File: src/rtl/dac_pkg.sv
// ============================================================================
// dac_pkg : shared types and constants for the DAC0832-style bus writer
// Rev 1.0
// ============================================================================
`default_nettype none

package dac_pkg;

    localparam int CH_W   = 3;
    localparam int DATA_W = 8;

    localparam int DEF_CLK_DIV     = 4;
    localparam int DEF_SETUP_TICKS = 1;
    localparam int DEF_WR_TICKS    = 2;
    localparam int DEF_NUM_CH      = 4;

    localparam int TICK_CNT_W = 8;

    localparam logic [2:0] ST_IDLE  = 3'd0;
    localparam logic [2:0] ST_SETUP = 3'd1;
    localparam logic [2:0] ST_WRITE = 3'd2;
    localparam logic [2:0] ST_HOLD  = 3'd3;
    localparam logic [2:0] ST_XFER  = 3'd4;

    typedef enum logic [2:0] {
        IDLE  = ST_IDLE,
        SETUP = ST_SETUP,
        WRITE = ST_WRITE,
        HOLD  = ST_HOLD,
        XFER  = ST_XFER
    } state_t;

    function automatic logic ch_legal(input logic [CH_W-1:0] ch, input int num_ch);
        return ({1'b0, ch} < 4'(num_ch));
    endfunction

endpackage

`default_nettype wire

File: src/rtl/dac_tick_gen.sv
// ============================================================================
// dac_tick_gen : CLK_DIV divider with synchronous clear, registered 1-clock tick
// Rev 1.0
// ============================================================================
`default_nettype none

module dac_tick_gen #(
    parameter int CLK_DIV = 4
) (
    input  logic clock,
    input  logic reset,
    input  logic clear,
    output logic tick
);

    localparam int CW = $clog2(CLK_DIV);
    localparam logic [CW-1:0] LAST = CW'(CLK_DIV - 1);

    logic [CW-1:0] cnt_q, cnt_d;
    logic          tick_q, tick_d;

    always_comb begin
        cnt_d  = (cnt_q == LAST) ? '0 : cnt_q + 1'b1;
        tick_d = (cnt_q == LAST);
        if (clear) begin
            cnt_d  = '0;
            tick_d = 1'b0;
        end
    end

    always_ff @(posedge clock or negedge reset) begin
        if (!reset) begin
            cnt_q  <= '0;
            tick_q <= 1'b0;
        end else begin
            cnt_q  <= cnt_d;
            tick_q <= tick_d;
        end
    end

    assign tick = tick_q;

endmodule

`default_nettype wire

File: src/rtl/dac_writer.sv
// ============================================================================
// dac_writer : valid/ready sample words -> DAC0832-style parallel DAC bus
// Optional SIMUL_UPDATE_EN: transfer strobe only after the last channel. Rev 1.0
// ============================================================================
`default_nettype none

module dac_writer
    import dac_pkg::*;
#(
    parameter int CLK_DIV     = DEF_CLK_DIV,
    parameter int SETUP_TICKS = DEF_SETUP_TICKS,
    parameter int WR_TICKS    = DEF_WR_TICKS,
    parameter int NUM_CH      = DEF_NUM_CH
) (
    input  logic              clock,
    input  logic              reset,
    input  logic              in_valid,
    output logic              in_ready,
    input  logic [CH_W-1:0]   in_channel,
    input  logic [DATA_W-1:0] in_data,
    output logic              dac_cs_n,
    output logic              dac_wr_n,
    output logic              dac_xfer_n,
    output logic [CH_W-1:0]   dac_address,
    output logic [DATA_W-1:0] dac_data,
    output logic              ch_err
);

    localparam logic [CH_W-1:0]       LAST_CH  = CH_W'(NUM_CH - 1);
    localparam logic [TICK_CNT_W-1:0] SETUP_LD = TICK_CNT_W'(SETUP_TICKS);
    localparam logic [TICK_CNT_W-1:0] WR_LD    = TICK_CNT_W'(WR_TICKS);

    state_t                  state_q, state_d;
    logic [TICK_CNT_W-1:0]   tcnt_q, tcnt_d;
    logic                    cs_n_q, cs_n_d;
    logic                    wr_n_q, wr_n_d;
    logic                    xfer_n_q, xfer_n_d;
    logic [CH_W-1:0]         addr_q, addr_d;
    logic [DATA_W-1:0]       data_q, data_d;
    logic                    ch_err_q, ch_err_d;
    logic                    in_ready_q, in_ready_d;

    logic accept;
    logic tick;
    logic phase_done;
    logic do_xfer;

    assign accept     = in_valid & in_ready_q;
    assign phase_done = tick && (tcnt_q == TICK_CNT_W'(1));

`ifdef SIMUL_UPDATE_EN
    assign do_xfer = (addr_q == LAST_CH);
`else
    assign do_xfer = 1'b1;
`endif

    // Divider restarts on every accepted word so phase lengths are exact.
    dac_tick_gen #(
        .CLK_DIV (CLK_DIV)
    ) u_tick_gen (
        .clock (clock),
        .reset (reset),
        .clear (accept),
        .tick  (tick)
    );

    always_comb begin
        state_d  = state_q;
        tcnt_d   = tcnt_q;
        cs_n_d   = cs_n_q;
        wr_n_d   = wr_n_q;
        xfer_n_d = xfer_n_q;
        addr_d   = addr_q;
        data_d   = data_q;
        ch_err_d = 1'b0;

        if (tick && !phase_done && state_q != IDLE)
            tcnt_d = tcnt_q - 1'b1;

        case (state_q)
            IDLE: begin
                if (accept) begin
                    if (ch_legal(in_channel, NUM_CH)) begin
                        state_d = SETUP;
                        tcnt_d  = SETUP_LD;
                        cs_n_d  = 1'b0;
                        addr_d  = in_channel;
                        data_d  = in_data;
                    end else begin
                        ch_err_d = 1'b1;
                    end
                end
            end
            SETUP: begin
                if (phase_done) begin
                    state_d = WRITE;
                    tcnt_d  = WR_LD;
                    wr_n_d  = 1'b0;
                end
            end
            WRITE: begin
                if (phase_done) begin
                    state_d = HOLD;
                    tcnt_d  = TICK_CNT_W'(1);
                    wr_n_d  = 1'b1;
                end
            end
            HOLD: begin
                if (phase_done) begin
                    cs_n_d = 1'b1;
                    if (do_xfer) begin
                        state_d  = XFER;
                        tcnt_d   = WR_LD;
                        xfer_n_d = 1'b0;
                    end else begin
                        state_d = IDLE;
                    end
                end
            end
            XFER: begin
                if (phase_done) begin
                    state_d  = IDLE;
                    xfer_n_d = 1'b1;
                end
            end
            default: begin
                state_d  = IDLE;
                cs_n_d   = 1'b1;
                wr_n_d   = 1'b1;
                xfer_n_d = 1'b1;
            end
        endcase

        in_ready_d = (state_d == IDLE);
    end

    always_ff @(posedge clock or negedge reset) begin
        if (!reset) begin
            state_q    <= IDLE;
            tcnt_q     <= '0;
            cs_n_q     <= 1'b1;
            wr_n_q     <= 1'b1;
            xfer_n_q   <= 1'b1;
            addr_q     <= '0;
            data_q     <= '0;
            ch_err_q   <= 1'b0;
            in_ready_q <= 1'b0;
        end else begin
            state_q    <= state_d;
            tcnt_q     <= tcnt_d;
            cs_n_q     <= cs_n_d;
            wr_n_q     <= wr_n_d;
            xfer_n_q   <= xfer_n_d;
            addr_q     <= addr_d;
            data_q     <= data_d;
            ch_err_q   <= ch_err_d;
            in_ready_q <= in_ready_d;
        end
    end

    assign in_ready    = in_ready_q;
    assign dac_cs_n    = cs_n_q;
    assign dac_wr_n    = wr_n_q;
    assign dac_xfer_n  = xfer_n_q;
    assign dac_address = addr_q;
    assign dac_data    = data_q;
    assign ch_err      = ch_err_q;

endmodule

`default_nettype wire

File: config.mk
export PLATFORM = ihp-sg13g2
export DESIGN_NAME = dac_writer
export DESIGN_NICKNAME = d
export VERILOG_FILES = /design/src/rtl/dac_pkg.sv /design/src/rtl/dac_tick_gen.sv /design/src/rtl/dac_writer.sv
export SDC_FILE = /design/constraint.sdc
export NUM_CORES = 1
export LEC_CHECK = 0
export BUFFER_PORTS_ARGS = -buffer_cell sg13g2_buf_2
export CAP_MARGIN = 20
export CORE_MARGIN = 30
export CORE_UTILIZATION = 45
export CTS_CLUSTER_DIAMETER = 40
export DETAILED_ROUTE_END_ITERATION = 16
export GPL_TIMING_DRIVEN = 0
export HOLD_SLACK_MARGIN = 0.03
export PLACE_DENSITY = 0.74
export SETUP_SLACK_MARGIN = 0.02
export SYNTH_ARGS = -nofsm -noshare
export SYNTH_HDL_FRONTEND = slang
export SYNTH_HIERARCHICAL = 1
export SYNTH_SLANG_ARGS = --single-unit
export TNS_END_PERCENT = 100
File: constraint.sdc
create_clock -name clock -period 1.1 [get_ports clock]
set_input_delay 0.11 -clock clock [delete_from_list [all_inputs] [get_ports clock]]
set_output_delay 0.11 -clock clock [all_outputs]
set_load 0.01 [all_outputs]
File: ihp-sg13g2_excerpts/config.mk
# Some lines of ihp-sg13g2/config.mk
# The design's config.mk overrides what is set with ?=.
export DONT_USE_CELLS += \
sg13g2_lgcp_1 \
sg13g2_sighold \
sg13g2_slgcp_1 \
sg13g2_dfrbp_2
export CORE_MARGIN ?= 17.5
export PLACE_DENSITY ?= 0.65
export MIN_ROUTING_LAYER    ?= Metal2
export MAX_ROUTING_LAYER    ?= Metal5
File: ihp-sg13g2_excerpts/tech.lef
# Some lines of ihp-sg13g2/lef/sg13g2_tech.lef
LAYER Metal2
  TYPE ROUTING ;
  DIRECTION VERTICAL ;
  PITCH 0.48 ;
  WIDTH 0.20 ;
END Metal2
LAYER Metal3
  TYPE ROUTING ;
  DIRECTION HORIZONTAL ;
  PITCH 0.42 ;
  WIDTH 0.20 ;
END Metal3
LAYER Metal4
  TYPE ROUTING ;
  DIRECTION VERTICAL ;
  PITCH 0.48 ;
  WIDTH 0.20 ;
END Metal4
LAYER Metal5
  TYPE ROUTING ;
  DIRECTION HORIZONTAL ;
  PITCH 0.42 ;
  WIDTH 0.20 ;
END Metal5
# Some lines of ihp-sg13g2/lef/sg13g2_stdcell.lef
SITE CoreSite
  CLASS CORE ;
  SIZE 0.48 BY 3.78 ;
END CoreSite
File: ihp-sg13g2_excerpts/setRC.tcl
# Some lines of ihp-sg13g2/setRC.tcl
# Resistance in kohm and capacitance in pF, per um of wire. Final timing uses extracted values instead.
set_layer_rc -layer Metal2 -resistance 2.53519E-03 -capacitance 1.69121E-04
set_layer_rc -layer Metal3 -resistance 1.54329E-03 -capacitance 1.82832E-04
set_layer_rc -layer Metal4 -resistance 6.31424E-04 -capacitance 1.66454E-04
set_layer_rc -layer Metal5 -resistance 6.84051E-04 -capacitance 8.57431E-05
set_wire_rc -signal -resistance 2.07259E-03 -capacitance 1.73072E-04
set_wire_rc -clock -resistance 2.48603E-03 -capacitance 1.44812E-04
File: ihp-sg13g2_excerpts/cells.lib
/* An excerpt, not the whole library; the values are those that the flow read. Cells: for some kinds
   of gate, the type with the most instances after synthesis (run 1). It also covers part of the
   worst setup path after layout (run 1). Delay tables are given for some arcs of that path. Where
   several tables fit an arc's edges, the slowest sets its delay; tables that set no delay on this
   path are left out. The other tables are samples, cut to their first index points. Everything else
   is left out. */
/* ihp-sg13g2/lib/sg13g2_stdcell_typ_1p20V_25C.lib */
library (sg13g2_stdcell_typ_1p20V_25C) {
  delay_model : table_lookup;
  capacitive_load_unit (1,pf);
  leakage_power_unit : "1pW";
  time_unit : "1ns";
  voltage_unit : "1V";
  input_threshold_pct_fall : 50;
  input_threshold_pct_rise : 50;
  nom_temperature : 25;
  nom_voltage : 1.2;
  output_threshold_pct_fall : 50;
  output_threshold_pct_rise : 50;
  slew_lower_threshold_pct_fall : 20;
  slew_lower_threshold_pct_rise : 20;
  slew_upper_threshold_pct_fall : 80;
  slew_upper_threshold_pct_rise : 80;
  operating_conditions (sg13g2_stdcell_typ_1p20V_25C) {
    process : 1;
    temperature : 25;
    voltage : 1.2;
  }
  lu_table_template (TIMING_DELAY_7x7ds1) {
    variable_1 : input_net_transition;
    variable_2 : total_output_net_capacitance;
  }
  power_lut_template (passive_POWER_7x1ds1) {
    variable_1 : input_transition_time;
  }
  cell (sg13g2_a21o_1) {
    area : 12.7008;
    pin (X) {
      direction : "output";
      function : "((A1*A2)+B1)";
      timing () {
        related_pin : "A2";
        timing_sense : positive_unate;
        timing_type : combinational;
        when : "!B1";
        cell_fall (TIMING_DELAY_7x7ds1) {
          index_1 ("0.0186, 0.0966, 0.174, 0.3294, 0.6408, 1.263, 2.5074");
          index_2 ("0.001, 0.0234, 0.039, 0.0648, 0.108, 0.18, 0.3");
          values ( \
            "0.100553, 0.165033, 0.201213, 0.259171, 0.355489, 0.515701, 0.782203", \
            "0.131804, 0.196942, 0.23306, 0.291116, 0.387456, 0.548023, 0.814058", \
            "0.153553, 0.220067, 0.256482, 0.31468, 0.411171, 0.57123, 0.837844", \
            "0.18601, 0.25557, 0.292401, 0.350942, 0.447564, 0.607951, 0.87445", \
            "0.229472, 0.306266, 0.343796, 0.40263, 0.499519, 0.660145, 0.926723", \
            "0.282862, 0.371853, 0.412092, 0.472445, 0.56862, 0.728643, 0.996356", \
            "0.351107, 0.459021, 0.503041, 0.567354, 0.664991, 0.826321, 1.09324" \
          );
        }
      }
    }
    pin (A1) {
      direction : "input";
      capacitance : 0.00271758;
      rise_capacitance : 0.00270998;
      fall_capacitance : 0.00272519;
    }
    pin (A2) {
      direction : "input";
      capacitance : 0.00280734;
      rise_capacitance : 0.00285139;
      fall_capacitance : 0.00276328;
    }
    pin (B1) {
      direction : "input";
      capacitance : 0.00263163;
      rise_capacitance : 0.00269596;
      fall_capacitance : 0.00256731;
    }
  }
  cell (sg13g2_buf_2) {
    area : 9.072;
    pin (X) {
      direction : "output";
      function : "A";
      timing () {
        related_pin : "A";
        timing_sense : positive_unate;
        timing_type : combinational;
        cell_fall (TIMING_DELAY_7x7ds1) {
          index_1 ("0.0186, 0.0966, 0.174, 0.3294, 0.6408, 1.263, 2.5074");
          index_2 ("0.001, 0.0468, 0.078, 0.1296, 0.216, 0.36, 0.6");
          values ( \
            "0.0610477, 0.122568, 0.157706, 0.215185, 0.311077, 0.470558, 0.736255", \
            "0.0973287, 0.160149, 0.195372, 0.252816, 0.348678, 0.508213, 0.773823", \
            "0.121182, 0.185907, 0.221283, 0.278717, 0.374545, 0.533945, 0.799671", \
            "0.154834, 0.224317, 0.259635, 0.317004, 0.4127, 0.572011, 0.837483", \
            "0.200369, 0.278554, 0.314848, 0.371552, 0.466412, 0.625818, 0.890958", \
            "0.25536, 0.348347, 0.386094, 0.442896, 0.537948, 0.696205, 0.961124", \
            "0.323575, 0.436744, 0.478766, 0.539276, 0.635419, 0.794093, 1.05872" \
          );
        }
      }
    }
    pin (A) {
      direction : "input";
      capacitance : 0.00261926;
      rise_capacitance : 0.002663;
      fall_capacitance : 0.00257552;
    }
  }
  cell (sg13g2_dfrbpq_1) {
    area : 48.9888;
    cell_leakage_power : 510.516;
    pin (Q) {
      direction : "output";
      function : "IQ";
    }
    pin (CLK) {
      direction : "input";
      capacitance : 0.00276968;
      rise_capacitance : 0.00296935;
      fall_capacitance : 0.00253673;
      internal_power () {
        rise_power (passive_POWER_7x1ds1) {
          index_1 ("0.0186, 0.0966, 0.174");
          values ( \
            "0.0110468, 0.0106605, 0.0106869" \
          );
        }
      }
    }
    pin (D) {
      direction : "input";
      capacitance : 0.00141962;
      rise_capacitance : 0.00140953;
      fall_capacitance : 0.00142972;
    }
    pin (RESET_B) {
      direction : "input";
      capacitance : 0.00508666;
      rise_capacitance : 0.00509659;
      fall_capacitance : 0.00507838;
    }
    ff (IQ,IQN) {
      clear : "RESET_B'";
      clocked_on : "CLK";
      next_state : "D";
    }
  }
  cell (sg13g2_mux2_1) {
    area : 18.144;
    cell_leakage_power : 246.339;
    pin (X) {
      direction : "output";
      function : "(!S*A0)+(S*A1)";
    }
    pin (A0) {
      direction : "input";
      capacitance : 0.00278055;
      rise_capacitance : 0.00282301;
      fall_capacitance : 0.00273808;
    }
    pin (A1) {
      direction : "input";
      capacitance : 0.00288461;
      rise_capacitance : 0.0029269;
      fall_capacitance : 0.00284232;
    }
    pin (S) {
      direction : "input";
      capacitance : 0.00505031;
      rise_capacitance : 0.00509659;
      fall_capacitance : 0.00500403;
    }
  }
  cell (sg13g2_nor2_1) {
    area : 7.2576;
    cell_leakage_power : 82.9235;
    pin (Y) {
      direction : "output";
      function : "!(A+B)";
    }
    pin (A) {
      direction : "input";
      capacitance : 0.00304068;
      rise_capacitance : 0.00301218;
      fall_capacitance : 0.00306918;
    }
    pin (B) {
      direction : "input";
      capacitance : 0.00291906;
      rise_capacitance : 0.00299277;
      fall_capacitance : 0.00284534;
    }
  }
  cell (sg13g2_or3_1) {
    area : 12.7008;
    pin (X) {
      direction : "output";
      function : "(A+B+C)";
      timing () {
        related_pin : "B";
        timing_sense : positive_unate;
        timing_type : combinational;
        cell_fall (TIMING_DELAY_7x7ds1) {
          index_1 ("0.0186, 0.0966, 0.174, 0.3294, 0.6408, 1.263, 2.5074");
          index_2 ("0.001, 0.0234, 0.039, 0.0648, 0.108, 0.18, 0.3");
          values ( \
            "0.128107, 0.203094, 0.240933, 0.300179, 0.396809, 0.556906, 0.823261", \
            "0.156272, 0.231527, 0.269774, 0.328907, 0.425563, 0.585704, 0.852069", \
            "0.177169, 0.254006, 0.292505, 0.351961, 0.448708, 0.608977, 0.87564", \
            "0.209146, 0.28931, 0.328312, 0.388304, 0.485781, 0.645965, 0.91237", \
            "0.253286, 0.340232, 0.380473, 0.440705, 0.538595, 0.699444, 0.966367", \
            "0.31122, 0.411361, 0.453286, 0.516435, 0.613602, 0.774322, 1.04102", \
            "0.38955, 0.50993, 0.557556, 0.623937, 0.725409, 0.886033, 1.15326" \
          );
        }
      }
    }
    pin (A) {
      direction : "input";
      capacitance : 0.00259423;
      rise_capacitance : 0.00260481;
      fall_capacitance : 0.00258366;
    }
    pin (B) {
      direction : "input";
      capacitance : 0.00252763;
      rise_capacitance : 0.00256438;
      fall_capacitance : 0.00249088;
    }
    pin (C) {
      direction : "input";
      capacitance : 0.00240308;
      rise_capacitance : 0.00249939;
      fall_capacitance : 0.00230678;
    }
  }
}
# ---- Yosys cells after proc, flatten, opt, wreduce, memory -nomap -nowiden
# Cells that the tools add are included.
dict set report totals {
  out_inout_bits 16
  reg_bits 30
}
dict set report classes {
  bitwise_logic 4
  n_lt_le_gt_ge 1
  add_sub_neg 2
  n_eq_ne 12
  reduce_logical 15
  mux 26
}
# op count
set ops {}
lappend ops {{8-bit 2-to-1 mux} 5}
lappend ops {{8-bit case mux with 3 select lines} 1}
lappend ops {{3-bit 2-to-1 mux} 6}
lappend ops {{3-bit case mux with 5 select lines} 1}
lappend ops {{2-bit != test, second input constant} 6}
lappend ops {{1-bit case mux with 3 select lines} 3}
lappend ops {{3-bit AND reduction} 3}
lappend ops {{3-bit OR reduction} 3}
lappend ops {{8-bit by 1-bit equality test with 1-bit output, second input constant} 1}
lappend ops {{1-bit 2-to-1 mux} 8}
lappend ops {{8-bit by 1-bit subtractor with 8-bit output, second input constant} 1}
lappend ops {{3-bit by 2-bit equality test with 1-bit output, second input constant} 2}
lappend ops {{3-bit logical NOT} 2}
lappend ops {{2-bit 2-to-1 mux} 2}
lappend ops {{4-bit AND reduction} 1}
lappend ops {{3-bit by 1-bit equality test with 1-bit output, second input constant} 1}
lappend ops {{3-bit equality test, second input constant} 1}
lappend ops {{1-bit logical AND} 3}
lappend ops {{3-bit less-than comparator, second input constant} 1}
lappend ops {{1-bit inverter} 3}
lappend ops {{3-bit nonzero test} 1}
lappend ops {{2-bit by 1-bit adder with 2-bit output, second input constant} 1}
lappend ops {{2-bit equality test, second input constant} 1}
lappend ops {{2-bit OR reduction} 1}
lappend ops {{other kinds (2)} 2}

# ---- Logic depth before layout (Yosys ltp)
# Gate-level depths: netlist (run 1).
dict set report depth {
  depth_word 9
  mapped_depth 7
  mapped_depth_nobuf 5
}

# ---- Cells and area by module
# Netlist (run 1), hierarchy kept.
# module area_each_um2 cells_per_inst instances
set by_module_without_submodules {}
lappend by_module_without_submodules {dac_writer 2266.2 113 1}
lappend by_module_without_submodules {dac_tick_gen 190.5 8 1}

# ---- Worst setup path before layout (run 1)
# Ideal clock, no wire load.
dict set report synth_path {
  path_type {flip-flop to flip-flop}
  from {reg tcnt_q[4]}
  to {reg wr_n_q, in the netlist dac_wr_n}
  n_path_buf 1
  slack_ns 0.056
  path_stages_with_launch 6
  t_required_ns 0.981
  arrival_ns 0.924
  cell_sequence {dfrbpq_1 > or4_2 > or4_1 > buf_4 > or4_1 > nand3_1}
}
dict set report synth_between {
  elab_chain_len 4
}
# item line_no
set synth_rtl {}
lappend synth_rtl {{start, declared} dac_writer.sv:34} ;# logic [TICK_CNT_W-1:0] tcnt_q, tcnt_d;
lappend synth_rtl {{start signal, assigned} dac_writer.sv:150} ;# tcnt_q <= tcnt_d;
lappend synth_rtl {{8-bit by 1-bit equality test with 1-bit output *} dac_writer.sv:49} ;# assign phase_done = tick && (tcnt_q == TICK_CNT_W'(1));
lappend synth_rtl {{1-bit logical AND *} dac_writer.sv:49}
lappend synth_rtl {{2-bit != test (no line)} -}
lappend synth_rtl {{3-bit AND reduction (no line) *} -}
lappend synth_rtl {{end signal, assigned} dac_writer.sv:152} ;# wr_n_q <= wr_n_d;
lappend synth_rtl {{end, declared} dac_writer.sv:36} ;# logic wr_n_q, wr_n_d;
# Mark *: on every way between the ends. The rest lies on a longest branch, timed or not.
# A chain may end at the register's enable or synchronous reset.

# ---- Worst setup path after layout (run 1)
dict set report layout_path {
  from {reg state_q[2]}
  to {reg tcnt_q[0]}
}
dict set report layout_between {
  elab_chain_len 6
}
# item line_no
set layout_rtl {}
lappend layout_rtl {{start, declared} dac_writer.sv:33} ;# state_t state_q, state_d;
lappend layout_rtl {{start signal, assigned} dac_writer.sv:149} ;# state_q <= state_d;
lappend layout_rtl {{3-bit nonzero test} dac_writer.sv:77} ;# if (tick && !phase_done && state_q != IDLE)
lappend layout_rtl {{1-bit logical AND} dac_writer.sv:77}
lappend layout_rtl {{8-bit 2-to-1 mux} dac_writer.sv:77}
lappend layout_rtl {{8-bit 2-to-1 mux} dac_writer.sv:83} ;# if (ch_legal(in_channel, NUM_CH)) begin
lappend layout_rtl {{8-bit 2-to-1 mux} dac_writer.sv:82} ;# if (accept) begin
lappend layout_rtl {{8-bit case mux with 3 select lines *} dac_writer.sv:80} ;# case (state_q)
lappend layout_rtl {{named net tcnt_d[0]} dac_writer.sv:34}
# Mark *: on every way through the listed nets, which the timed path passes. The rest lies on a longest branch.

# ---- The excerpt's cells in the synthesized netlist (run 1)
# cell_type count total_area_um2
set synth_cell_usage {}
lappend synth_cell_usage {dfrbpq_1 30 1469.7}
lappend synth_cell_usage {mux2_1 11 199.6}
lappend synth_cell_usage {nor2_1 10 72.6}
lappend synth_cell_usage {a21o_1 2 25.4}
lappend synth_cell_usage {buf_2 2 18.1}
lappend synth_cell_usage {or3_1 1 12.7}
lappend synth_cell_usage {{types not in the excerpt (21)} 65 658.6}
lappend synth_cell_usage {{all cells} 121 2456.7}

# ---- Worst setup path after layout (run 1), arc by arc
# Extracted parasitics: loads include the wires, and delays are computed at the effective capacitance, not at the whole load.
dict set report layout_launch {
  path_type {flip-flop to flip-flop}
  launch_clk_at_ns 0.2126
}
# cell_type pins edges wire_delay_in_ns in_slew_ns fanout load_pF arc_delay_ns
set layout_arcs {}
lappend layout_arcs {dfrbpq_1 CLK->Q rise->fall 0.0000 0.0347 2 0.0118 0.1885}
lappend layout_arcs {buf_2 A->X fall->fall 0.0001 0.0446 3 0.0161 0.0934}
lappend layout_arcs {buf_4 A->X fall->fall 0.0002 0.0371 8 0.0314 0.0924}
lappend layout_arcs {or3_1 B->X fall->fall 0.0002 0.0378 3 0.0158 0.1843}
lappend layout_arcs {buf_1 A->X fall->fall 0.0002 0.0729 2 0.0109 0.1002}
lappend layout_arcs {buf_1 A->X fall->fall 0.0002 0.0433 1 0.0052 0.0735}
lappend layout_arcs {a21oi_1 A2->Y fall->rise 0.0000 0.0263 1 0.0041 0.0760}
lappend layout_arcs {a21oi_1 B1->Y rise->fall 0.0000 0.0649 1 0.0044 0.0453}
lappend layout_arcs {a21o_1 A2->X fall->fall 0.0000 0.0493 1 0.0024 0.1168}
dict set report layout_capture {
  arrival_ns 1.1839
  t_required_ns 1.2034
  slack_ns 0.0195
}

==> summary.md, run 1 <==
| Metric | Value |
|---|---|
| Post-DR vias/cell | `5.97` |
| GRT Total Usage | `0.0372` |
| R2r setup slk | `0.02 ns` |
| Data arrival, critical path | `1.18 ns` |
| Residual DRC | `0` |
| Htree depth | `3` |
| Total gr overflow | `0` |
| Die H | `134 um` |
| Number of placed I/O pins | `30` |
| Final Hold Vio Count | `0` |
| CTS hold repair buffers | `0` |
| Area added between synthesis and finish | `25.0%` |
| Antenna Nets Post-Route | `0` |
| Synth Instances | `121` |
| FP Rows | `19` |
| Pin count of the biggest net entering global routing | `9` |
| RSZ-0062 raised after global routing | `yes` |
| CP Buf/Inv Count | `4` |
| Max_cap viols | `0` |
| Tapcells | `0` |
| Delay-heaviest family, CP | `buffers and inverters` |
| Most frequent cells in the layout | `32 x buf_2, 27 x dfrbpq_1, 19 x buf_1` |
| Clock Tree Root | `buf_4` |
| Element type at the critical path start | `flop` |
| TritonCTS sink count | `30` |
| CP max stage cell | `dfrbpq_1` |
| Total CTS buffers | `9` |
| Fin. max-slew vios | `0` |
| First-iteration detailed-routing DRC count | `60` |
| Clk slew on worst S/H paths | `0.04 ns` |
| Fmax | `925 MHz` |
| Status | `completed` |
| Vias in the first global route | `1,090` |
| CP peak stage delay | `0.19 ns` |
| Die area | `17,900 um^2` |
| Slew margin rel. | `0.905` |
| Max-fanout violation count | `0` |
| # diodes | `0` |
| Pwr Total | `2030 uW` |
| Fraction of layout cells with a size suffix above 1 | `0.310` |
| Final setup vio count | `0` |
| Worst Setup End Kind | `flop` |
| Critical Path Fanout Max | `8` |
| Final TNS setup | `0 ns` |
| Tmin final | `1.08 ns` |
| Fin crit share | `0.982` |
| HPWL Detailed | `3.61 mm` |
| Syn_nets | `135` |
| Starting Density | `0.466` |
| WS Path Type | `flop to flop` |
| Routed wire per std cell | `26.1 um` |
| Syn_area_per_cell | `20.3 um^2` |
| Post-Route WL | `4.80 mm` |
| Fin Hold WS | `0.0778 ns` |
| Yosys warnings | `4` |
| Sequential-to-total area share from yosys stat | `0.598` |
| CP Cell Sequence | `buf_2 > buf_4 > or3_1 > buf_1 > buf_1 > a21oi_1 > a21oi_1 > a21o_1` |
| Clock skew | `0.00221 ns` |
| Yosys cell types | `27` |
| Cell Pwr Density | `661 nW/um^2` |
| Drt pass-1 iters | `4` |
| Via count | `1,098` |
| Die boundary width | `134 um` |
| Worst slew pin tran | `0.239 ns` |
| CTS max path bufs | `2` |
| Most common cell after layout, fill and taps aside | `buf_2` |
| Layout net count | `198` |
| Initial antenna violation count | `0` |
| Min-Delay Path Class | `input port to flop` |
| GPL Wtd Cong | `0.481` |
| Post-Syn Area | `2460 um^2` |
| TritonCTS clock tree | `built` |
| Worst-Skew Late Latency | `0.21 ns` |
| Core area | `5270 um^2` |
| First-pass GRT wire length | `6.99 mm` |
| Peak VDD IR | `2730 uV` |
| Critical Path RT | `1.20 ns` |
| Pleak | `0.157 uW` |
| Port Buf Inserts | `29` |
| Seq cells post-synth | `30` |
[synth_stat cells]
| master | count | area, um^2 |
|---|---|---|
| dfrbpq_1 | 30 | 1470 |
| a21oi_1 | 8 | 72.6 |
| a221oi_1 | 1 | 14.5 |
| nand2b_1 | 3 | 27.2 |
| nand3b_1 | 1 | 12.7 |
| mux2_1 | 11 | 200 |
| and2_1 | 2 | 18.1 |
| xor2_1 | 1 | 14.5 |
| inv_1 | 8 | 43.5 |
| or4_2 | 1 | 16.3 |
| a21o_1 | 2 | 25.4 |
| nor3_1 | 3 | 27.2 |
| nor3_2 | 2 | 32.7 |
| nand4_1 | 1 | 10.9 |
| nand3_1 | 5 | 45.4 |
| or3_1 | 1 | 12.7 |
| buf_4 | 3 | 43.5 |
| nor4_2 | 2 | 43.5 |
| nand2_1 | 7 | 50.8 |
| or2_1 | 2 | 18.1 |
| buf_2 | 2 | 18.1 |
| nor2b_1 | 2 | 18.1 |
| xnor2_1 | 2 | 29.0 |
| or4_1 | 3 | 43.5 |
| o21ai_1 | 7 | 63.5 |
| nor2_1 | 10 | 72.6 |
| and3_1 | 1 | 12.7 |
[flip-flops by register name (all words and copies together), names as in the netlist, 2 cells and up]
signal,flops
dac_data,8
tcnt_q,8
dac_address,3
state_q,3
u_tick_gen/cnt_q,2
[per-stage QoR]
stage,cell area (um^2),util,instances,setup WS [ns]
after global routing,3070,0.582,184,-0.0323
after floorplan,2460,-,121,0.0563
after CTS,3000,0.570,176,0.0307
after detailed placement,2780,0.527,158,-0.189
final,3070,0.582,184,0.0195
after global placement,2720,0.516,150,-0.0284
[final cells by class]
| type | count | area [um^2] |
|---|---|---|
| timing repair buffer | 52 | 463 |
| clock buffer | 9 | 131 |
| fill | 279 | 2200 |
| clock inverter | 2 | 10.9 |
| inverter | 8 | 45.4 |
| sequential | 30 | 1480 |
| multi-input combinational | 78 | 885 |
| buffer | 5 | 61.7 |
[worst paths after layout]
kind / start / endpoint / cells past startpoint
setup / recovery: state_q[2] / tcnt_q[0] / 8
hold / removal: in_valid / ch_err / 3
setup reg to reg: state_q[2] / tcnt_q[0] / 8
hold reg to reg: dac_address[2] / dac_address[2] / 1
max in group asynchronous: reset / dac_data[4] / 3
min in group asynchronous: reset / state_q[0] / 2
[kinds of logic (layout without fill, tap and decap cells)]
kind of cell / count (synthesis) / after routing / synth area share
simple gates: 46 / 46 / 0.188
flops: 30 / 30 / 0.598
mux: 11 / 11 / 0.0812
buf+inv: 13 / 76 / 0.0428
compound gates: 18 / 18 / 0.0716
xor+xnor: 3 / 3 / 0.0177
[report_power, final]
part	switching [uW]	internal [uW]
sequential	0	1440
combinational	19.2	13.8
clock	252	304
total	272	1760
[per-layer routing]
metal | share of wire | wire length, um | up-vias | global-route usage
Metal1 | - | - | 567 | -
Metal2 | 0.60 | 2900 | 501 | 0.106
Metal3 | 0.37 | 1780 | 30 | 0.0492
Metal4 | 0.025 | 121 | 0 | 0
Metal5 | 0 | 0 | - | 0
[tightest hold or removal path, stage by stage]
cell and delay, ns:
buf_2 0.06, nand2_2 0.05, nor3_1 0.04
[timing repair]
| action | 4_1_cts | 5_1_grt |
|---|---|---|
| gates resized for setup | 10 | 2 |
| cloned | 0 | 0 |
| pin swaps | 6 | 6 |
| setup buffers | 7 | 8 |
| endpoints found under the setup margin | 22 | 13 |
Power figures use the tool's default switching activity.
==> run 2, diff against run 1 <==
==> constraint.sdc (replaced) <==
create_clock -name clock -period 1.1 [get_ports clock]
set_input_delay 0 -clock clock [delete_from_list [all_inputs] [get_ports clock]]
set_output_delay 0 -clock clock [all_outputs]
set_load 0.01 [all_outputs]
==> run 2 against run 1 <==
- hold slack improved by 0.13 ns
- combinational power increased by 85%
- critical path depth decreased by 1
- clock power about the same
- critical endpoint is now tcnt_q[7]
- global-route usage increased by 0.26 points
==> summary.md, run 2 (synthesis gave the netlist of run 1 again) <==
| Metric | Value |
|---|---|
| Status | `completed` |
| Routed length on Metal2 | `3.21 mm (+11%)` |
| Worst slack, placed | `-0.189 ns (unchanged)` |
| Fmax | `921 MHz (-0.44%)` |
| Data arrival, critical path | `1.19 ns (about the same)` |
| Drt pass-1 iters | `4 (unchanged)` |
| Antenna Nets Post-Route | `0 (unchanged)` |
| Most common cell after layout, fill and taps aside | `buf_2` |
| FP Rows | `19 (unchanged)` |
| Pleak | `0.148 uW (-5.6%)` |
| Number of placed I/O pins | `30 (unchanged)` |
| CTS max path bufs | `2 (unchanged)` |
| Max-fanout violation count | `0 (unchanged)` |
| TritonCTS clock tree | `built` |
| Via count | `1,166 (+6.2%)` |
| Metal4 wire length | `99 um (-18%)` |
| Max_cap viols | `0 (unchanged)` |
| RSZ-0062 raised after global routing | `yes` |
| Critical Path RT | `1.20 ns (about the same)` |
| Final Hold Vio Count | `0 (unchanged)` |
| Post-placement cell count | `158 (unchanged)` |
| Crit path from | `state_q[2]` |
| Starting Density | `0.466 (unchanged)` |
| Die boundary width | `134 um (unchanged)` |
| Layout Utilization | `0.622 (+0.0399)` |
| Cell Pwr Density | `627 nW/um^2 (-5.1%)` |
| # diodes | `0 (unchanged)` |
| Clock skew | `0.00208 ns (-0.000136 ns)` |
| WS Path Type | `flop to flop` |
| Final setup vio count | `0 (unchanged)` |
| Tapcells | `0 (unchanged)` |
| Slew margin rel. | `0.906 (+0.00101)` |
| Post-Route WL | `5.19 mm (+8.1%)` |
| Worst Setup End Kind | `flop` |
| Wire length on Metal3 | `1.89 mm (+6.0%)` |
| Post-DR vias/cell | `5.89 (-1.3%)` |
| Element type at the critical path start | `flop` |
| Total gr overflow | `0 (unchanged)` |
| Worst Setup Slack, final | `0.0147 ns (-0.00474 ns)` |
| GPL Wtd Cong | `0.481 (unchanged)` |
| Clk slew on worst S/H paths | `0.04 ns (about the same)` |
| HPWL Detailed | `3.61 mm (unchanged)` |
| Routed wire per std cell | `26.2 um (+0.46%)` |
| Total CTS buffers | `9 (unchanged)` |
| Residual DRC | `0 (unchanged)` |
| Area added between synthesis and finish | `33.6%` |
| Die H | `134 um (unchanged)` |
| Most frequent cells in the layout | `32 x buf_2, 27 x dfrbpq_1, 21 x buf_1` |
| Fin crit share | `0.987 (+0.00431)` |
| Peak VDD IR | `5720 uV (+110%)` |
| Initial antenna violation count | `0 (unchanged)` |
| Post-route insts no fill | `198 (+7.6%)` |
| Fraction of layout cells with a size suffix above 1 | `0.288 (-0.0219)` |
| Pin count of the biggest net entering global routing | `9 (unchanged)` |
| Worst r2r src | `state_q[2]` |
| Min-Delay Path Class | `input port to asynchronous set/reset pin` |
| GRT Total Usage | `0.0398 (+0.00265)` |
| Layout net count | `212 (+7.1%)` |
| First-pass GRT wire length | `7.49 mm (+7.1%)` |
| Clock Tree Root | `buf_4` |
| First-iteration detailed-routing DRC count | `71 (+18%)` |
| Worst-Skew Late Latency | `0.21 ns (about the same)` |
| Fin Hold WS | `0.211 ns (+0.133 ns)` |
| TritonCTS sink count | `30 (unchanged)` |
| Critical Path Fanout Max | `8 (unchanged)` |
| Port Buf Inserts | `29 (unchanged)` |
| Die area | `17,900 um^2 (unchanged)` |
| Worst slew pin tran | `0.237 ns (-0.00254 ns)` |
| Final TNS setup | `0 ns (unchanged)` |
| Fin. max-slew vios | `0 (unchanged)` |
| Vias in the first global route | `1,158 (+6.2%)` |
| Htree depth | `3 (unchanged)` |
| Core area | `5270 um^2 (unchanged)` |
| Tmin final | `1.09 ns (+0.00474 ns)` |
run 2: worst paths after layout:
check                           slack [ns]  depth (start not counted)        endpoint
max in group asynchronous             0.58                          3     dac_data[4]
min in group clock                    0.27                          1  dac_address[2]
worst max register to register        0.01                          7       tcnt_q[7]
worst min-delay path                  0.21                          2      state_q[0]
worst max-delay path                  0.01                          7       tcnt_q[7]
worst min register to register        0.27                          1  dac_address[2]
run 2: layout make-up:
cell class / instances / area (um^2)
clock inverter: 2 / 10.9
sequential: 30 / 1480
clock buffer: 9 / 131
inverter: 8 / 45.4
fill: 262 / 1990
multi-input combinational: 78 / 885
timing repair buffer: 66 / 673
buffer: 5 / 61.7
run 2: worst max-delay path, cell delays in order, from the launching register on:
cell and delay [ns]:
dfrbpq_1 0.19, buf_2 0.09, buf_4 0.09, or3_1 0.20, nor3_2 0.14, buf_1 0.11, nor2_1 0.04, mux2_1 0.11
run 2: through the flow:
stage | cell area [um^2] | power (uW)
after CTS | 3200 | 2070
after detailed placement | 2780 | 1490
final | 3280 | 2060
after global placement | 2720 | 1480
after global routing | 3280 | 2120
after floorplan | 2460 | 1460
run 2: routing by layer:
layer | GRT usage | share of wire
Metal5 | 0 | 0
Metal4 | 0 | 0.019
Metal2 | 0.116 | 0.62
Metal3 | 0.0510 | 0.36
run 2: timing repair:
item,CTS,global route
resized for setup,10,2
pin swaps,6,6
hold buffers,12,0
setup buffers,7,10
setup endpoints to repair,22,13
endpoints found under the hold margin,11,0
run 2: power breakdown:
group	total, uW	switching, uW	internal (uW)
registers	1440	0	1440
clock network	556	252	304
logic	61.1	24.5	36.6
total	2060	276	1780
==> run 3, diff against run 2 <==
--- a/config.mk
+++ b/config.mk
@@ -8,12 +8,13 @@
 export BUFFER_PORTS_ARGS = -buffer_cell sg13g2_buf_2
 export CAP_MARGIN = 20
 export CORE_MARGIN = 30
-export CORE_UTILIZATION = 45
+export CORE_UTILIZATION = 46
 export CTS_CLUSTER_DIAMETER = 40
+export CTS_CLUSTER_SIZE = 6
 export DETAILED_ROUTE_END_ITERATION = 16
 export GPL_TIMING_DRIVEN = 0
 export HOLD_SLACK_MARGIN = 0.03
-export PLACE_DENSITY = 0.74
+export PLACE_DENSITY = 0.72
 export SETUP_SLACK_MARGIN = 0.02
 export SYNTH_ARGS = -nofsm -noshare
 export SYNTH_HDL_FRONTEND = slang
==> constraint.sdc (replaced) <==
create_clock -name clock -period 1.3 [get_ports clock]
set_input_delay 0 -clock clock [delete_from_list [all_inputs] [get_ports clock]]
set_output_delay 0 -clock clock [all_outputs]
set_load 0.01 [all_outputs]
==> run 3 against run 2 <==
- routed wire length shrank 8.3%
- via count decreased by 11%
- fmax decreased by 11%
- cell count fell by 8.1%
- global-route usage shrank 0.070 points
==> summary.md, run 3 (synthesis gave the netlist of run 1 again) <==
| Metric | Value |
|---|---|
| Status | `completed` |
| Data arrival, critical path | `1.32 ns (+0.13 ns)` |
| Fmax | `819 MHz (-11%)` |
| Internal | `1500 uW (-16%)` |
| Clock Tree Root | `buf_4` |
| Total CTS buffers | `9 (unchanged)` |
| Layout net count | `196 (-7.5%)` |
| HPWL Detailed | `3.65 mm (+1.1%)` |
| Core area | `5210 um^2 (-1.3%)` |
| Fraction of layout cells with a size suffix above 1 | `0.269 (-0.0186)` |
| Post-Route WL | `4.76 mm (-8.3%)` |
| Pleak | `0.147 uW (-0.56%)` |
| First-pass GRT wire length | `7.47 mm (-0.20%)` |
| Sequential share of power | `0.702 (+0.002)` |
| Die H | `133 um (-0.60%)` |
| Routing usage on Metal2 | `0.103 (-0.0134)` |
| Via count | `1,043 (-11%)` |
| Clock Power Share | `0.270 (about the same)` |
| Psw | `230 uW (-17%)` |
| First-iteration detailed-routing DRC count | `36 (-49%)` |
| Tapcells | `0 (unchanged)` |
| # diodes | `0 (unchanged)` |
| Switching Fraction | `0.132 (-0.00192)` |
| Post-DR vias/cell | `5.73 (-2.7%)` |
| Final TNS setup | `0 ns (unchanged)` |
| Antenna Nets Post-Route | `0 (unchanged)` |
| Worst Setup End Kind | `flop` |
| Port Buf Inserts | `29 (unchanged)` |
| Vias in the first global route | `1,130 (-2.4%)` |
| GRT Total Usage | `0.0391 (-0.000700)` |
| Comb power frac | `0.028 (-0.002)` |
| Slew margin rel. | `0.890 (-0.0160)` |
| Most frequent cells in the layout | `32 x buf_2, 30 x dfrbpq_1, 12 x buf_4, 12 x dlygate4sd3_1, 11 x mux2_1` |
| Final setup vio count | `0 (unchanged)` |
| CTS max path bufs | `2 (unchanged)` |
| Final Hold Vio Count | `0 (unchanged)` |
| Routed wire per std cell | `26.2 um (-0.20%)` |
| Clock skew | `0.00445 ns (+0.00238 ns)` |
| TritonCTS sink count | `30 (unchanged)` |
| Max_cap viols | `0 (unchanged)` |
| Metal4 Usage GRT | `0 (unchanged)` |
| Peak VDD IR | `4230 uV (-26%)` |
| Metal3 global-route usage | `0.0589 (+0.00796)` |
| Critical Path RT | `1.40 ns (+0.20 ns)` |
| RSZ-0062 raised after global routing | `no` |
| Starting Density | `0.472 (+0.00617)` |
| Pwr Total | `1730 uW (-16%)` |
| Area added between synthesis and finish | `27.2%` |
| Critical Path Fanout Max | `8 (unchanged)` |
| TritonCTS clock tree | `built` |
| Busiest grt layer | `Metal2` |
| Clk slew on worst S/H paths | `0.04 ns (about the same)` |
| Fin crit share | `0.939 (-0.0472)` |
| Die area | `17,700 um^2 (-1.2%)` |
| Htree depth | `3 (unchanged)` |
| Die boundary width | `133 um (-0.60%)` |
| Drt pass-1 iters | `4 (unchanged)` |
| Cell Pwr Density | `555 nW/um^2 (-11%)` |
| Worst slew pin tran | `0.277 ns (+0.0402 ns)` |
| WS Path Type | `flop to flop` |
| Worst-Skew Late Latency | `0.22 ns (about the same)` |
| Fin. max-slew vios | `0 (unchanged)` |
| Element type at the critical path start | `flop` |
| Pin count of the biggest net entering global routing | `9 (unchanged)` |
| Tmin final | `1.22 ns (+0.136 ns)` |
| Initial antenna violation count | `0 (unchanged)` |
| FP Rows | `19 (unchanged)` |
| Fin Hold WS | `0.117 ns (-0.0943 ns)` |
| Most common cell after layout, fill and taps aside | `buf_2` |
| GPL Wtd Cong | `0.512 (+6.6%)` |
| Max-fanout violation count | `0 (unchanged)` |
| Number of placed I/O pins | `30 (unchanged)` |
| Residual DRC | `0 (unchanged)` |
| Total gr overflow | `0 (unchanged)` |
| Min-Delay Path Class | `input port to flop` |
run 3: layout make-up:
class	instances	area (um^2)
Multi-Input combinational cell	78	882
Sequential cell	30	1470
Fill cell	276	2080
Inverter	8	43.5
Clock inverter	2	10.9
Clock buffer	9	131
Timing Repair Buffer	50	526
Buffer	5	61.7
run 3: path summary, 6_finish.rpt:
check	from	end	slack, ns	depth (start not counted)
max	state_q[2]	ch_err	0.08	5
min reg2reg	dac_address[2]	dac_address[2]	0.27	1
min in group asynchronous	reset	state_q[2]	0.19	2
max in group asynchronous	reset	dac_address[2]	0.78	3
min	in_valid	u_tick_gen/cnt_q[0]	0.12	4
max reg2reg	state_q[2]	ch_err	0.08	5
run 3: routing by layer:
metal   part of all wire  wire (um)  vias up
Metal2              0.58       2770      471
Metal1                 -          -      560
Metal3              0.40       1930       12
Metal5                 0          0        -
Metal4             0.014         65        0
run 3: worst max-delay path, cell delays in order, from the launching register on:
cell and delay [ns]:
dfrbpq_1 0.19, buf_2 0.09, buf_1 0.13, or3_1 0.22
nor3_1 0.10, dlygate4sd3_1 0.38
run 3: repair_timing:
action	CTS	global route
hold endpoints to repair	11	0
setup endpoints to repair	6	1
resized for setup	0	1
hold buffers	12	0
setup buffers	1	0
gates cloned	0	0
pin swaps	1	0
run 3: through the flow:
stage | util | instances | setup WS, ns | area [um^2]
2_1_floorplan | - | 121 | 0.256 | 2460
3_3_place_gp | 0.522 | 150 | 0.165 | 2720
3_5_place_dp | 0.534 | 158 | 0.00363 | 2780
4_1_cts | 0.600 | 182 | 0.0659 | 3120
5_1_grt | 0.600 | 182 | 0.0270 | 3120
6_report | 0.600 | 182 | 0.0788 | 3120
run 3: power groups by stage:
stage / clock, uW / sequential, uW / combinational, uW
floorplan: 0 / 1230 / 0.467
global placement: 0 / 1230 / 24.0
detailed placement: 0 / 1230 / 28.1
CTS: 483 / 1220 / 48.5
global route: 523 / 1220 / 51.9
finish: 468 / 1220 / 48.5
